### config.mk
export PLATFORM = ihp-sg13g2
export DESIGN_NAME = fetch_sequencer
export DESIGN_NICKNAME = d
export VERILOG_FILES = /design/src/rtl/fetch_sequencer.sv
export SDC_FILE = /design/constraint.sdc
export NUM_CORES = 1
export LEC_CHECK = 0
export CAP_MARGIN = 15
export CORE_ASPECT_RATIO = 1.5
export CORE_MARGIN = 22
export CORE_UTILIZATION = 60
export CTS_BUF_LIST = sg13g2_buf_16
export DETAILED_ROUTE_END_ITERATION = 8
export DONT_BUFFER_PORTS = 1
export GPL_TIMING_DRIVEN = 0
export PLACE_DENSITY = 0.79
export SETUP_SLACK_MARGIN = 0.4
export SLEW_MARGIN = 20
export SYNTH_ARGS = -nofsm -noshare
export SYNTH_HDL_FRONTEND = slang
export SYNTH_SLANG_ARGS = --single-unit
### constraint.sdc
create_clock -name clk -period 1.8 [get_ports clk]
set_clock_uncertainty 0.2 [all_clocks]
set_input_delay 0.18 -clock clk [delete_from_list [all_inputs] [get_ports clk]]
set_output_delay 0.18 -clock clk [all_outputs]
set_load 0.05 [all_outputs]
### src/rtl/fetch_sequencer.sv
// fetch_sequencer: instruction-fetch controller for the pipelined core.
// Owns the PC, addresses the combinational program ROM and registers each
// fetched word toward decode. Handles branch redirects, JUMP words,
// downstream stalls and program HALT.
//
// Optional macro HAZARD_INTERLOCK_EN: adds a per-register busy scoreboard
// that inserts bubbles on RAW hazards instead of relying on program NOPs.
//
// Ports:
//   clk, rst_n          rising-edge clock, synchronous active-low reset
//   start               one-cycle pulse, IDLE -> RUN fetching from address 0
//   stall_in            downstream hold: PC and fetch outputs freeze
//   br_taken, br_target taken branch from execute; flushes one word
//   rom_data            ROM word at pc_addr (combinational)
//   pc_addr             ROM address (current PC)
//   instr_out, pc_out   registered instruction and its address
//   instr_valid         instr_out is a real instruction (0 = bubble)
//   halted              high once a HALT word has been fetched
module fetch_sequencer #(
  parameter int unsigned ADDR_W    = 16,
  parameter int unsigned INSTR_W   = 27,
  parameter int unsigned HAZ_DEPTH = 4
) (
  input  logic               clk,
  input  logic               rst_n,
  input  logic               start,
  input  logic               stall_in,
  input  logic               br_taken,
  input  logic [ADDR_W-1:0]  br_target,
  input  logic [INSTR_W-1:0] rom_data,
  output logic [ADDR_W-1:0]  pc_addr,
  output logic [INSTR_W-1:0] instr_out,
  output logic               instr_valid,
  output logic [ADDR_W-1:0]  pc_out,
  output logic               halted
);

  typedef enum logic [1:0] {
    S_IDLE = 2'd0,
    S_RUN  = 2'd1,
    S_HALT = 2'd2
  } state_t;

  localparam logic [3:0]         OP_JUMP   = 4'b1110;
  localparam logic [INSTR_W-1:0] HALT_WORD = INSTR_W'(27'h400_0000);

  state_t               state_q, state_d;
  logic [ADDR_W-1:0]    pc_q, pc_d;
  logic [INSTR_W-1:0]   instr_q, instr_d;
  logic                 valid_q, valid_d;
  logic [ADDR_W-1:0]    pc_out_q, pc_out_d;
  logic                 halted_q, halted_d;

  logic [3:0]           opcode;
  logic [15:0]          imm_field;
  logic                 is_nop;
  logic                 is_jump;
  logic                 is_halt;
  logic                 issue;
  logic                 bubble;

  always_comb begin
    opcode    = rom_data[25:22];
    imm_field = rom_data[15:0];
    is_nop    = (rom_data == '0);
    is_halt   = (rom_data == HALT_WORD);
    is_jump   = (opcode == OP_JUMP);
  end

`ifdef HAZARD_INTERLOCK_EN
  localparam int unsigned CNT_W = $clog2(HAZ_DEPTH + 1);

  logic [CNT_W-1:0] busy_q [8];
  logic [CNT_W-1:0] busy_d [8];
  logic             imm_flag;
  logic [2:0]       rd_idx;
  logic [2:0]       rs_idx;
  logic             rs_busy;
  logic             rd_busy;
  logic             writes_rd;

  always_comb begin
    imm_flag  = rom_data[26];
    rd_idx    = rom_data[21:19];
    rs_idx    = rom_data[18:16];
    writes_rd = (opcode >= 4'd1) && (opcode <= 4'd11);
    // The issue cycle counts as the first busy cycle, so a counter at 1
    // expires on this edge and no longer blocks.
    rs_busy   = (busy_q[rs_idx] > CNT_W'(1));
    rd_busy   = (busy_q[rd_idx] > CNT_W'(1));
    bubble    = !is_nop && !is_jump && !is_halt &&
                (rs_busy || (!imm_flag && rd_busy));
  end

  always_comb begin
    for (int unsigned r = 0; r < 8; r++) begin
      busy_d[r] = busy_q[r];
      if ((state_q == S_RUN) && !stall_in && (busy_q[r] != '0)) begin
        busy_d[r] = busy_q[r] - CNT_W'(1);
      end
    end
    if (issue && writes_rd) begin
      busy_d[rd_idx] = CNT_W'(HAZ_DEPTH);
    end
  end

  always_ff @(posedge clk) begin
    if (!rst_n) begin
      for (int unsigned r = 0; r < 8; r++) begin
        busy_q[r] <= '0;
      end
    end else begin
      for (int unsigned r = 0; r < 8; r++) begin
        busy_q[r] <= busy_d[r];
      end
    end
  end
`else
  logic unused_haz_depth;

  always_comb begin
    bubble           = 1'b0;
    unused_haz_depth = ^HAZ_DEPTH;
  end
`endif

  always_comb begin
    state_d  = state_q;
    pc_d     = pc_q;
    instr_d  = instr_q;
    valid_d  = valid_q;
    pc_out_d = pc_out_q;
    halted_d = halted_q;
    issue    = 1'b0;

    unique case (state_q)
      S_IDLE: begin
        if (start) begin
          state_d = S_RUN;
          pc_d    = '0;
        end
      end

      S_RUN: begin
        if (br_taken) begin
          pc_d    = br_target;
          instr_d = '0;
          valid_d = 1'b0;
        end else if (stall_in) begin
          // hold everything
        end else if (bubble) begin
          instr_d = '0;
          valid_d = 1'b0;
        end else if (is_halt) begin
          instr_d  = '0;
          valid_d  = 1'b0;
          pc_out_d = pc_q;
          halted_d = 1'b1;
          state_d  = S_HALT;
        end else if (is_jump) begin
          instr_d  = '0;
          valid_d  = 1'b0;
          pc_out_d = pc_q;
          pc_d     = ADDR_W'(imm_field);
        end else begin
          instr_d  = rom_data;
          valid_d  = 1'b1;
          pc_out_d = pc_q;
          pc_d     = pc_q + ADDR_W'(1);
          issue    = 1'b1;
        end
      end

      S_HALT: begin
        // frozen until reset
      end

      default: begin
        state_d = S_IDLE;
      end
    endcase
  end

  always_ff @(posedge clk) begin
    if (!rst_n) begin
      state_q  <= S_IDLE;
      pc_q     <= '0;
      instr_q  <= '0;
      valid_q  <= 1'b0;
      pc_out_q <= '0;
      halted_q <= 1'b0;
    end else begin
      state_q  <= state_d;
      pc_q     <= pc_d;
      instr_q  <= instr_d;
      valid_q  <= valid_d;
      pc_out_q <= pc_out_d;
      halted_q <= halted_d;
    end
  end

  assign pc_addr     = pc_q;
  assign instr_out   = instr_q;
  assign instr_valid = valid_q;
  assign pc_out      = pc_out_q;
  assign halted      = halted_q;

endmodule

---- Yosys cells after proc, flatten, opt, wreduce, memory -nomap -nowiden ----
Cells that the tools add are included.
storage, ports and cells
  bits in registers ....................... 63
  latch bits .............................. 0
  bits in writable memories ............... 0
  memory bits (read-only) ................. 0
  input port bits ......................... 48
  output and inout bits ................... 61
  word-level logic and storage cells ...... 47
  memories ................................ 0
cells by class
  add/subtract/negate cells ............... 1
  $mul .................................... 0
  divide/modulo/power cells ............... 0
  $lt $le $gt $ge ......................... 0
  equality and inequality tests ........... 11
  shift operators ......................... 0
  muxes and demuxes ....................... 19
  bitwise gates (word level) .............. 3
  reduce and logical (&&, ||, !) cells .... 7
operator list
  cell                                                             count
  27-bit two-way mux                                               4
  16-bit two-way mux                                               5
  16-bit one-hot mux with 2 select lines                           1
  27-bit == test, second input constant                            1
  16-bit by 1-bit adder with 16-bit output, second input constant  1
  2-bit two-way mux                                                4
  2-bit != test, second input constant                             4
  4-bit AND reduction                                              2
  3-bit != test, second input constant                             2
  2-bit one-hot mux with 3 select lines                            1
  5-bit AND reduction                                              1
  4-bit == test, second input constant                             1
  1-bit two-way mux                                                4
  1-bit NOT                                                        3
  3-bit AND reduction                                              1
  2-bit by 1-bit == test with 1-bit output, second input constant  1
  2-bit == test, second input constant                             1
  2-bit zero test                                                  1
  2-bit by 1-bit != test with 1-bit output, second input constant  1
  2-bit AND reduction                                              1
  2-bit nonzero test                                               1

---- Logic depth before layout (Yosys ltp) ----
Gate-level depths: netlist of run 1.
  depth in word-level cells ............... 6
  mapped depth ............................ 8
  mapped depth without buffers ............ 6

---- Least setup slack after synthesis of run 1 ----
Ideal clock, no wire load.
  path type ............................... register -> register
  start point ............................. register pc_q[0] (netlist: pc_addr[0])
  end point ............................... register pc_q[15] (netlist: pc_addr[15])
  setup time .............................. 0.123 ns
  arrival ................................. 1.262 ns
  data required time ...................... 1.477 ns
  path slack .............................. 0.215 ns
  cell stages (with the launch flop) ...... 7
  path buffers ............................ 0
  path through ............................ dfrbpq_1 -> nand4_1 -> nor4_2 -> nand2_2 -> o21ai_1 -> nand4_1 -> nand3_1
on the way
  word-level cells in the longest chain between the ends .. 6
RTL lines
  element                                   line  RTL
  start: declaration                        48    logic [ADDR_W-1:0] pc_q, pc_d;
  start signal: assignment                  194   pc_q <= pc_d;
  16-bit by 1-bit adder with 16-bit output  169   pc_d = pc_q + ADDR_W'(1);
  16-bit two-way mux                        160   end else if (is_jump) begin
  16-bit two-way mux                        154   end else if (is_halt) begin
  16-bit two-way mux                        149   end else if (stall_in) begin
  16-bit two-way mux                        145   if (br_taken) begin
  16-bit one-hot mux with 2 select lines    136   unique case (state_q)
Every way passes these cells. The select of a mux whose other input is x is not followed.
A chain may end at the register's enable or synchronous reset.

---- Final worst setup path of run 1 ----
  start point ............................. input rom_data[11]
  end point ............................... register state_q[1]
on the way
  word-level cells in the longest chain between the ends .. 3
RTL lines
  element                               line  RTL
  start: declaration                    30    input logic [INSTR_W-1:0] rom_data,
  27-bit == test                        66    is_halt = (rom_data == HALT_WORD);
  2-bit != test (no source line)        n/a
  5-bit AND reduction (no source line)  n/a
  end signal: assignment                193   state_q <= state_d;
  end: declaration                      47    state_t state_q, state_d;
Every way passes these cells.

==> flow_metrics.tcl, run 1 <==
set metrics [dict create \
    status "finished, violations left" \
    violations "fanout limit" \
    portBuffers 0 \
    synth_area_per_cell_um2 15.91 \
    path_depth 7 \
    fin_crit_sh_pct 86.47 \
    dr.pass1.iters 5 \
    start_kind "input port" \
    post_drt_wl_per_cell_um 34.14 \
    critPathArrivalTime_ps 1430 \
    dp.cells 461 \
    slowest_delay_ps 250 \
    clkLatencyLatePin_ps 220 \
    rsz0062_at_grt "yes" \
    core_area_mm2 0.009812 \
    place_hpwl_um 12210 \
    clk_pin_slew_ps 20 \
    syn_inst 376 \
    n_antenna_cell 0 \
    maxSlewViolCount 0 \
    cts_sinks 63 \
    hold_path_class "in2reg" \
    clockBufferDepth 2 \
    p_leak_nw 164.3 \
    crit_chain "nor4_1, nand3_1, nor3_2, buf_1, and3_1, a21oi_1, nor2_1" \
    relSlewSlack_pct 87.74 \
    grt_max_degree 17 \
    gr-total-overflow 0 \
    gr-usage-metal3_pct 14.44 \
    drt_iter0_markers 411 \
    ant_nets 0 \
    numCtsBuffers 17 \
    tapCellCount 0 \
    wl_metal2_um 9458 \
    drive_gt1_share_pct 14.49 \
    grt-busiest-layer "Metal2" \
    required_ps 1670 \
    grt_first_pass_wirelength_um 25240 \
    start_util_pct 60.98 \
    routed_via_density 6.832 \
    antenna_found_initial 0 \
    cts.htree.levels 4 \
    wl_um 19090 \
    layout_commonest_cell "tiehi" \
    finalNonFillerCells 559 \
    nFillCells 294 \
    max_cap_violations 0 \
    vias 3819 \
    post-route-min-period_ps 1556 \
    use_metal4_pct 1.939 \
    layout_common_cells "tiehi (63), nand2_1 (57), dfrbpq_1 (49)" \
    nNetsFinal 594 \
    ys.flop_type "dfrbpq_1" \
    drc 0 \
    cts_root_buffer "buf_16" \
    r2r_cells 7 \
    critical-path-top-delay-family "simple AND/OR/NAND/NOR gates" \
    powerDensity_mw_per_mm2 501.0 \
    synth_area_leaders "dfrbpq_1 (52%), nand2_1 (6.9%), a21oi_1 (6.5%)" \
    crit_path_max_fanout 4 \
    tns_ps 0 \
    crit_path_top_delay_cell "nor4_1" \
    synth-seq-cells 63 \
    fp.dieArea_mm2 0.02088 \
    path_buf_inv 1 \
    critical_path_class "in2reg" \
    grt_usage_pct 11.44 \
    synth_cell_type_count 33 \
    num_rows 32 \
    ir_drop_v 0.005829 \
    metal2_usage_pct 31.65 \
    tightest_slew_ps 307.4 \
    synthesis.area_mm2 0.005984 \
    max_freq_mhz 642.5 \
    die_w_um 125.5 \
    grt_pass1_vias 3362 \
    gp_congestion 0.5636 \
    hold_viol_final 0 \
    syn_to_final_growth_pct 41.39 \
    finalSetupViolCount 0 \
    drv_fanout 1 \
    synth_area_leader_cell "dfrbpq_1" \
    wl_metal3_um 6750 \
    critPathCaptureType "flip-flop" \
    cts_tree "built" \
    ios 109 \
    worstHoldPathCells 4 \
    ys_seq_area_share_pct 51.59 \
    synth_top_area_share_pct 51.59 \
    die_y_um 166.3 \
    wl_metal4_um 2871 \
    synth_warnings 1 \
]
metrics by stage:
| stage | utilization (%) | hold WS, ps | power (mW) | area (µm²) | setup WS [ps] |
|---|---|---|---|---|---|
| 2_1_floorplan | - | 76.49 | 2.160 | 6456 | 388.7 |
| 3_3_place_gp | 65.79 | 96.29 | 2.204 | 6456 | 154.6 |
| 3_5_place_dp | 67.49 | 100.5 | 2.222 | 6623 | 4.697 |
| 4_1_cts | 84.49 | 3.296 | 4.201 | 8290 | 367.7 |
| 5_1_grt | 86.22 | 14.07 | 4.340 | 8461 | 161.6 |
| 6_report | 86.22 | 13.73 | 4.239 | 8461 | 243.5 |
metal layers:
metal | vias to the layer above | share of wire, %
Metal1 | 1674 | -
Metal3 | 358 | 35
Metal5 | - | 0.031
Metal4 | 4 | 15
Metal2 | 1783 | 50
cell usage after synthesis, types with 3 or more instances:
cell type and instances:
a21o_1 3, a21oi_1 43, a221oi_1 7, a22oi_1 28, and2_1 5, and3_1 5, buf_1 19, buf_2 3
dfrbpq_1 63, inv_1 8, mux2_1 4, nand2_1 57, nand2b_1 4, nand3_1 20, nand4_1 8, nor2_1 43
nor2b_1 7, nor3_1 6, nor4_1 6, o21ai_1 15, xor2_1 4
report_power, final:
part	internal [mW]	switching [mW]	total, mW
clock	1.38	0.542	1.93
combinational	0.126	0.157	0.283
sequential	1.95	0.0828	2.03
total	3.46	0.781	4.24
path summary, 6_finish.rpt:
kind                       from           to  slack (ps)
setup / recovery   rom_data[11]   state_q[1]         240
hold / removal    br_target[15]  pc_addr[15]          10
setup reg to reg     pc_addr[6]   pc_addr[9]         280
hold reg to reg      state_q[1]   state_q[0]         150
tightest hold or removal path, delay by kind of cell:
family           cells  cell delay, ps
AND/OR/NAND/NOR      3             130
AO/OA/AOI/OAI        1              80
logic make-up (layout without fill, tap and decap cells):
kind of cell           count (synthesis)  count (layout)  share of synthesized area (%)
AO/OA/AOI/OAI                         99              99                          16.93
AND/OR/NAND/NOR                      171             171                          24.56
other                                  1              63                         0.1213
flip-flops                            63              63                          51.59
buffers and inverters                 32             153                          4.124
XOR/XNOR                               6               6                          1.456
multiplexers                           4               4                          1.213
sequential cells by signal, summed over array words and instances, names as in the netlist:
register	cells
instr_out	27
pc_out	16
pc_addr	16
instr_valid	1
state_q	2
halted	1
final cells by class:
type / count / area (µm²) / area share (%)
flip-flops and latches: 63 / 3112 / 36.78
multi-input cells: 280 / 2709 / 32.02
repair buffers: 89 / 1074 / 12.70
clock buffers: 17 / 771.1 / 9.114
tie cells: 63 / 457.2 / 5.404
plain buffers: 24 / 212.3 / 2.509
clock inverters: 15 / 81.65 / 0.9650
inverters: 8 / 43.55 / 0.5147
what timing repair did:
action	in CTS	in global routing
pin swaps	13	16
endpoints found under the setup margin	49	42
resized for setup	25	16
setup buffers	17	11
hold buffers	37	1
hold endpoints to repair	39	1
(Power assumes the default switching activity.)
==> run 2, diff against run 1 <==
==> constraint.sdc (replaced) <==
create_clock -name clk -period 1.8 [get_ports clk]
set_clock_uncertainty 0.2 [all_clocks]
set_input_delay 0.36 -clock clk [delete_from_list [all_inputs] [get_ports clk]]
set_output_delay 0.36 -clock clk [all_outputs]
set_load 0.05 [all_outputs]
==> run 2 against run 1 <==
Combinational power shrank 13%. Register-to-register slack lost 40 ps. The run still ends with fanout limit unresolved. Critical endpoint is now pc_addr[10]. Routed wire length shrank 13%. Worst setup slack lost 3.1 ps. Critical path depth is the same. Core utilization shrank 3.9 points. Sequential share of layout area grew 1.7 points.
==> flow_metrics.tcl, run 2 (synthesis gave the netlist of run 1 again) <==
set metrics [dict create \
    core_area_mm2 0.009812 \
    layout_common_cells "tiehi (63), nand2_1 (56), dfrbpq_1 (50)" \
    numCtsBuffers 17 \
    cts_tree "built" \
    portBuffers 0 \
    pwr-share-clk_pct 45.6 \
    required_ps 1700 \
    clk_pin_slew_ps 20 \
    max_cap_violations 0 \
    critical-path-top-delay-family "simple AND/OR/NAND/NOR gates" \
    drive_gt1_share_pct 18.18 \
    regArea_mm2 0.003110 \
    violations "fanout limit" \
    clockBufferDepth 2 \
    crit_path_top_delay_cell "dfrbpq_2" \
    cp-startpoint "pc_addr[4]" \
    routed_via_density 6.402 \
    grt_max_degree 17 \
    gr-total-overflow 0 \
    sw_frac_of_total_pct 17.89 \
    rsz0062_at_grt "yes" \
    fin_crit_sh_pct 86.64 \
    dr.pass1.iters 4 \
    tapCellCount 0 \
    seqPwrFrac_pct 48.5 \
    setup_slack_ps 240.5 \
    slowest_delay_ps 300 \
    ant_nets 0 \
    tns_ps 0 \
    post_drt_wl_per_cell_um 31.37 \
    internal-power_mw 3.433 \
    critPathArrivalTime_ps 1460 \
    num_rows 32 \
    hold_viol_final 0 \
    hp-start "rom_data[0]" \
    critical_path_class "reg2reg" \
    die_y_um 166.3 \
    wl_metal4_um 1937 \
    start_kind "flip-flop" \
    ir_drop_v 0.005869 \
    place_hpwl_um 12240 \
    crit_path_max_fanout 8 \
    p_leak_nw 169.4 \
    relSlewSlack_pct 87.28 \
    drc 0 \
    grt_first_pass_wirelength_um 23490 \
    finalSetupViolCount 0 \
    multi_input_area_mm2 0.002760 \
    largest_reg_flops 27 \
    hold_path_class "in2reg" \
    wl_metal2_um 8787 \
    path_buf_inv 2 \
    n_antenna_cell 0 \
    max_freq_mhz 641.2 \
    combPwrFrac_pct 5.9 \
    crit_path_frequent_cell "nand4_1" \
    start_util_pct 60.98 \
    clkLatencyLatePin_ps 220 \
    gp_congestion 0.5726 \
    ios 109 \
    die_w_um 125.5 \
    wl_um 16560 \
    nFillCells 380 \
    layout_commonest_cell "tiehi" \
    crit_chain "nand4_1, buf_2, nor2_2, buf_1, nand4_1, a221oi_1, nor3_2" \
    syn_to_final_growth_pct 34.99 \
    grt_pass1_vias 3164 \
    cts_root_buffer "buf_16" \
    antenna_found_initial 0 \
    nNetsFinal 563 \
    critPathCaptureType "flip-flop" \
    cts.htree.levels 4 \
    powerDensity_mw_per_mm2 517.7 \
    cts_sinks 63 \
    r2r-start "pc_addr[4]" \
    power_switching_mw 0.7480 \
    post-route-min-period_ps 1560 \
    post-place-ws_ps -117.5 \
    drv_fanout 1 \
    maxSlewViolCount 0 \
    vias 3380 \
    wl_metal3_um 5830 \
    grt_usage_pct 10.70 \
    drt_iter0_markers 278 \
    fp.dieArea_mm2 0.02088 \
    tightest_slew_ps 318.9 \
    status "finished, violations left" \
]
## run 2: cell types whose count changed in the layout (fill, tap and decap cells not counted), sizes merged
cell / previous run / this run
buf: 92 / 99
dlygate4sd3: 38 / 0
## run 2: final cells by class
type | count | share of cell area (%)
Sequential cell | 63 | 38.50
Multi-Input combinational cell | 280 | 34.16
Clock buffer | 17 | 9.546
Timing Repair Buffer | 58 | 7.592
Tie cell | 63 | 5.660
Buffer | 24 | 2.987
Clock inverter | 15 | 1.011
Inverter | 8 | 0.5391
## run 2: power groups by stage
| stage | registers [mW] | logic (mW) | clock network (mW) |
|---|---|---|---|
| finish | 2.03 | 0.245 | 1.91 |
| global route | 2.03 | 0.265 | 1.99 |
| CTS | 2.03 | 0.206 | 1.93 |
| detailed placement | 2.04 | 0.185 | 0 |
| global placement | 2.04 | 0.168 | 0 |
| floorplan | 2.03 | 0.137 | 0 |
## run 2: final timing paths
kind                                     end  slack (ps)  cells after the start
worst min register to register    state_q[0]         150                      1
worst max register to register   pc_addr[10]         240                      7
worst max-delay path             pc_addr[10]         240                      7
worst min-delay path            instr_out[0]          70                      2
## run 2: repair_timing
action                     4_1_cts  5_1_grt
setup endpoints to repair       53       45
setup buffers                   22       13
resized for setup               37       27
pin swaps                       16       38
hold buffers                     0        0
## run 2: layer usage
layer,vias to the layer above,part of all wire [%],GRT usage [%]
Metal5,-,0.036,0
Metal4,2,12,1.337
Metal3,265,35,13.19
Metal2,1491,53,30.49
Metal1,1622,-,-
## run 2: metrics by stage
step | instances | util [%] | power, mW | area [µm²] | hold WS (ps)
3_5_place_dp | 461 | 67.94 | 2.227 | 6666 | 111.0
5_1_grt | 528 | 82.32 | 4.287 | 8078 | 30.81
3_3_place_gp | 438 | 66.24 | 2.209 | 6499 | 98.84
4_1_cts | 515 | 79.64 | 4.162 | 7815 | 50.03
2_1_floorplan | 438 | - | 2.165 | 6499 | 76.49
6_report | 528 | 82.32 | 4.182 | 8078 | 65.33
==> run 3, diff against run 2 <==
--- a/constraint.sdc
+++ b/constraint.sdc
@@ -4,2 +4,2 @@
 set_output_delay 0.36 -clock clk [all_outputs]
-set_load 0.05 [all_outputs]
+set_load 0.02 [all_outputs]
==> run 3 against run 2 <==
Largest cell class unchanged. Core utilization is 0.43 points lower. Maximum frequency up 1.8%. Critical endpoint is now pc_addr[5]. Worst setup slack improved by 28 ps. Critical path type unchanged. Final area fell by 0.52%. The run still ends with fanout limit unresolved.
==> flow_metrics.tcl, run 3 (synthesis gave the netlist of run 1 again) <==
set metrics [dict create \
    tightest_slew_ps 254.4 \
    cts_root_buffer "buf_16" \
    layout_commonest_cell "tiehi" \
    tns_ps 0 \
    regArea_mm2 0.003106 \
    fin_area_mm2 0.008036 \
    hold_slack_ps 70.52 \
    crit_path_max_fanout 5 \
    critical_path_class "reg2reg" \
    antenna_found_initial 0 \
    ir_drop_v 0.005096 \
    clockBufferDepth 2 \
    power_switching_mw 0.6777 \
    die_w_um 125.5 \
    post-route-min-period_ps 1532 \
    n_antenna_cell 0 \
    internal-power_mw 3.418 \
    place_hpwl_um 12210 \
    utilization_pct 81.90 \
    hold_path_class "in2reg" \
    cts.htree.levels 4 \
    status "finished, violations left" \
    hold_viol_final 0 \
    max_cap_violations 0 \
    grt_max_degree 17 \
    relSlewSlack_pct 89.85 \
    die_y_um 166.3 \
    start_util_pct 60.98 \
    ios 109 \
    grt_first_pass_wirelength_um 23050 \
    setup_slack_ps 268.4 \
    core_area_mm2 0.009812 \
    cts_tree "built" \
    gp_congestion 0.5639 \
    critPathArrivalTime_ps 1410 \
    finalSetupViolCount 0 \
    drt_iter0_markers 324 \
    critPathCaptureType "flip-flop" \
    num_rows 32 \
    start_kind "flip-flop" \
    post_drt_wl_per_cell_um 33.26 \
    drv_fanout 1 \
    sw_frac_of_total_pct 16.54 \
    combPwrFrac_pct 6.4 \
    max_freq_mhz 652.9 \
    fp.dieArea_mm2 0.02088 \
    finalNonFillerCells 512 \
    gr-total-overflow 0 \
    grt_pass1_vias 3070 \
    dp.cells 461 \
    seqPwrFrac_pct 48.7 \
    drc 0 \
    routed_via_density 6.838 \
    ant_nets 0 \
    pwr-share-clk_pct 44.9 \
    hold_buffers 0 \
    syn_to_final_growth_pct 34.29 \
    p_leak_nw 176.7 \
    nFillCells 355 \
    maxSlewViolCount 0 \
    post-place-ws_ps -115.7 \
    vias 3501 \
    numCtsBuffers 17 \
    grt_usage_pct 10.39 \
    clkLatencyLatePin_ps 210 \
    powerDensity_mw_per_mm2 509.7 \
    clk_pin_slew_ps 20 \
    required_ps 1680 \
    fin_crit_sh_pct 85.09 \
    multi_input_area_mm2 0.002785 \
    layout_common_cells "tiehi (63), nand2_1 (54), dfrbpq_1 (52)" \
    portBuffers 0 \
    dr.pass1.iters 5 \
    dpl_cell_area_mm2 0.006650 \
    tapCellCount 0 \
    largest_reg_flops 27 \
    cts_sinks 63 \
    rsz0062_at_grt "yes" \
    wl_um 17030 \
    drive_gt1_share_pct 19.53 \
    finalPower_mw 4.096 \
    r2r_slack_ps 270 \
    nNetsFinal 561 \
    violations "fanout limit" \
]
run 3: changes by cell type in the layout (fill, tap and decap cells not counted), sizes merged:
cell / before / now
buf: 99 / 97
inv: 23 / 9
run 3: path summary, 6_finish.rpt:
check / depth (start not counted) / startpoint / end
max: 8 / state_q[0] / pc_addr[5]
min: 2 / rom_data[14] / instr_out[14]
max reg2reg: 8 / state_q[0] / pc_addr[5]
min reg2reg: 1 / state_q[1] / state_q[0]
run 3: area by class of cell:
class / instances / area share, %
Clock inverter: 1 / 0.06774
Clock buffer: 17 / 9.596
Multi-Input combinational cell: 280 / 34.66
Inverter: 8 / 0.5419
Timing Repair Buffer: 56 / 7.812
Buffer: 24 / 2.980
Sequential cell: 63 / 38.65
Tie cell: 63 / 5.690
run 3: timing repair:
action / in CTS / in global routing
setup endpoints to repair: 53 / 51
pin swaps: 10 / 30
setup buffers: 13 / 20
gates resized for setup: 40 / 41
run 3: per-layer routing:
| layer | wire length, µm | vias up | GRT usage (%) | share of wire (%) |
|---|---|---|---|---|
| Metal1 | - | 1600 | - | - |
| Metal2 | 8932 | 1626 | 29.17 | 52 |
| Metal3 | 6220 | 271 | 13.58 | 37 |
| Metal4 | 1871 | 4 | 0.7132 | 11 |
| Metal5 | 3 | - | 0 | 0.018 |
run 3: power groups by stage:
stage	combinational (mW)	sequential [mW]	clock, mW
final	0.264	1.99	1.84
after CTS	0.205	1.99	1.86
after detailed placement	0.185	2.01	0
after global routing	0.283	2.00	1.91
after floorplan	0.136	1.99	0
after global placement	0.168	2.00	0
run 3: critical path, stage by stage, from the launching register on:
cell and delay (ps):
dfrbpq_2 190, buf_1 100, nor2b_1 140, a21oi_1 180, a21oi_2 150, buf_8 120, nand3_1 120, buf_1 120
o21ai_1 90
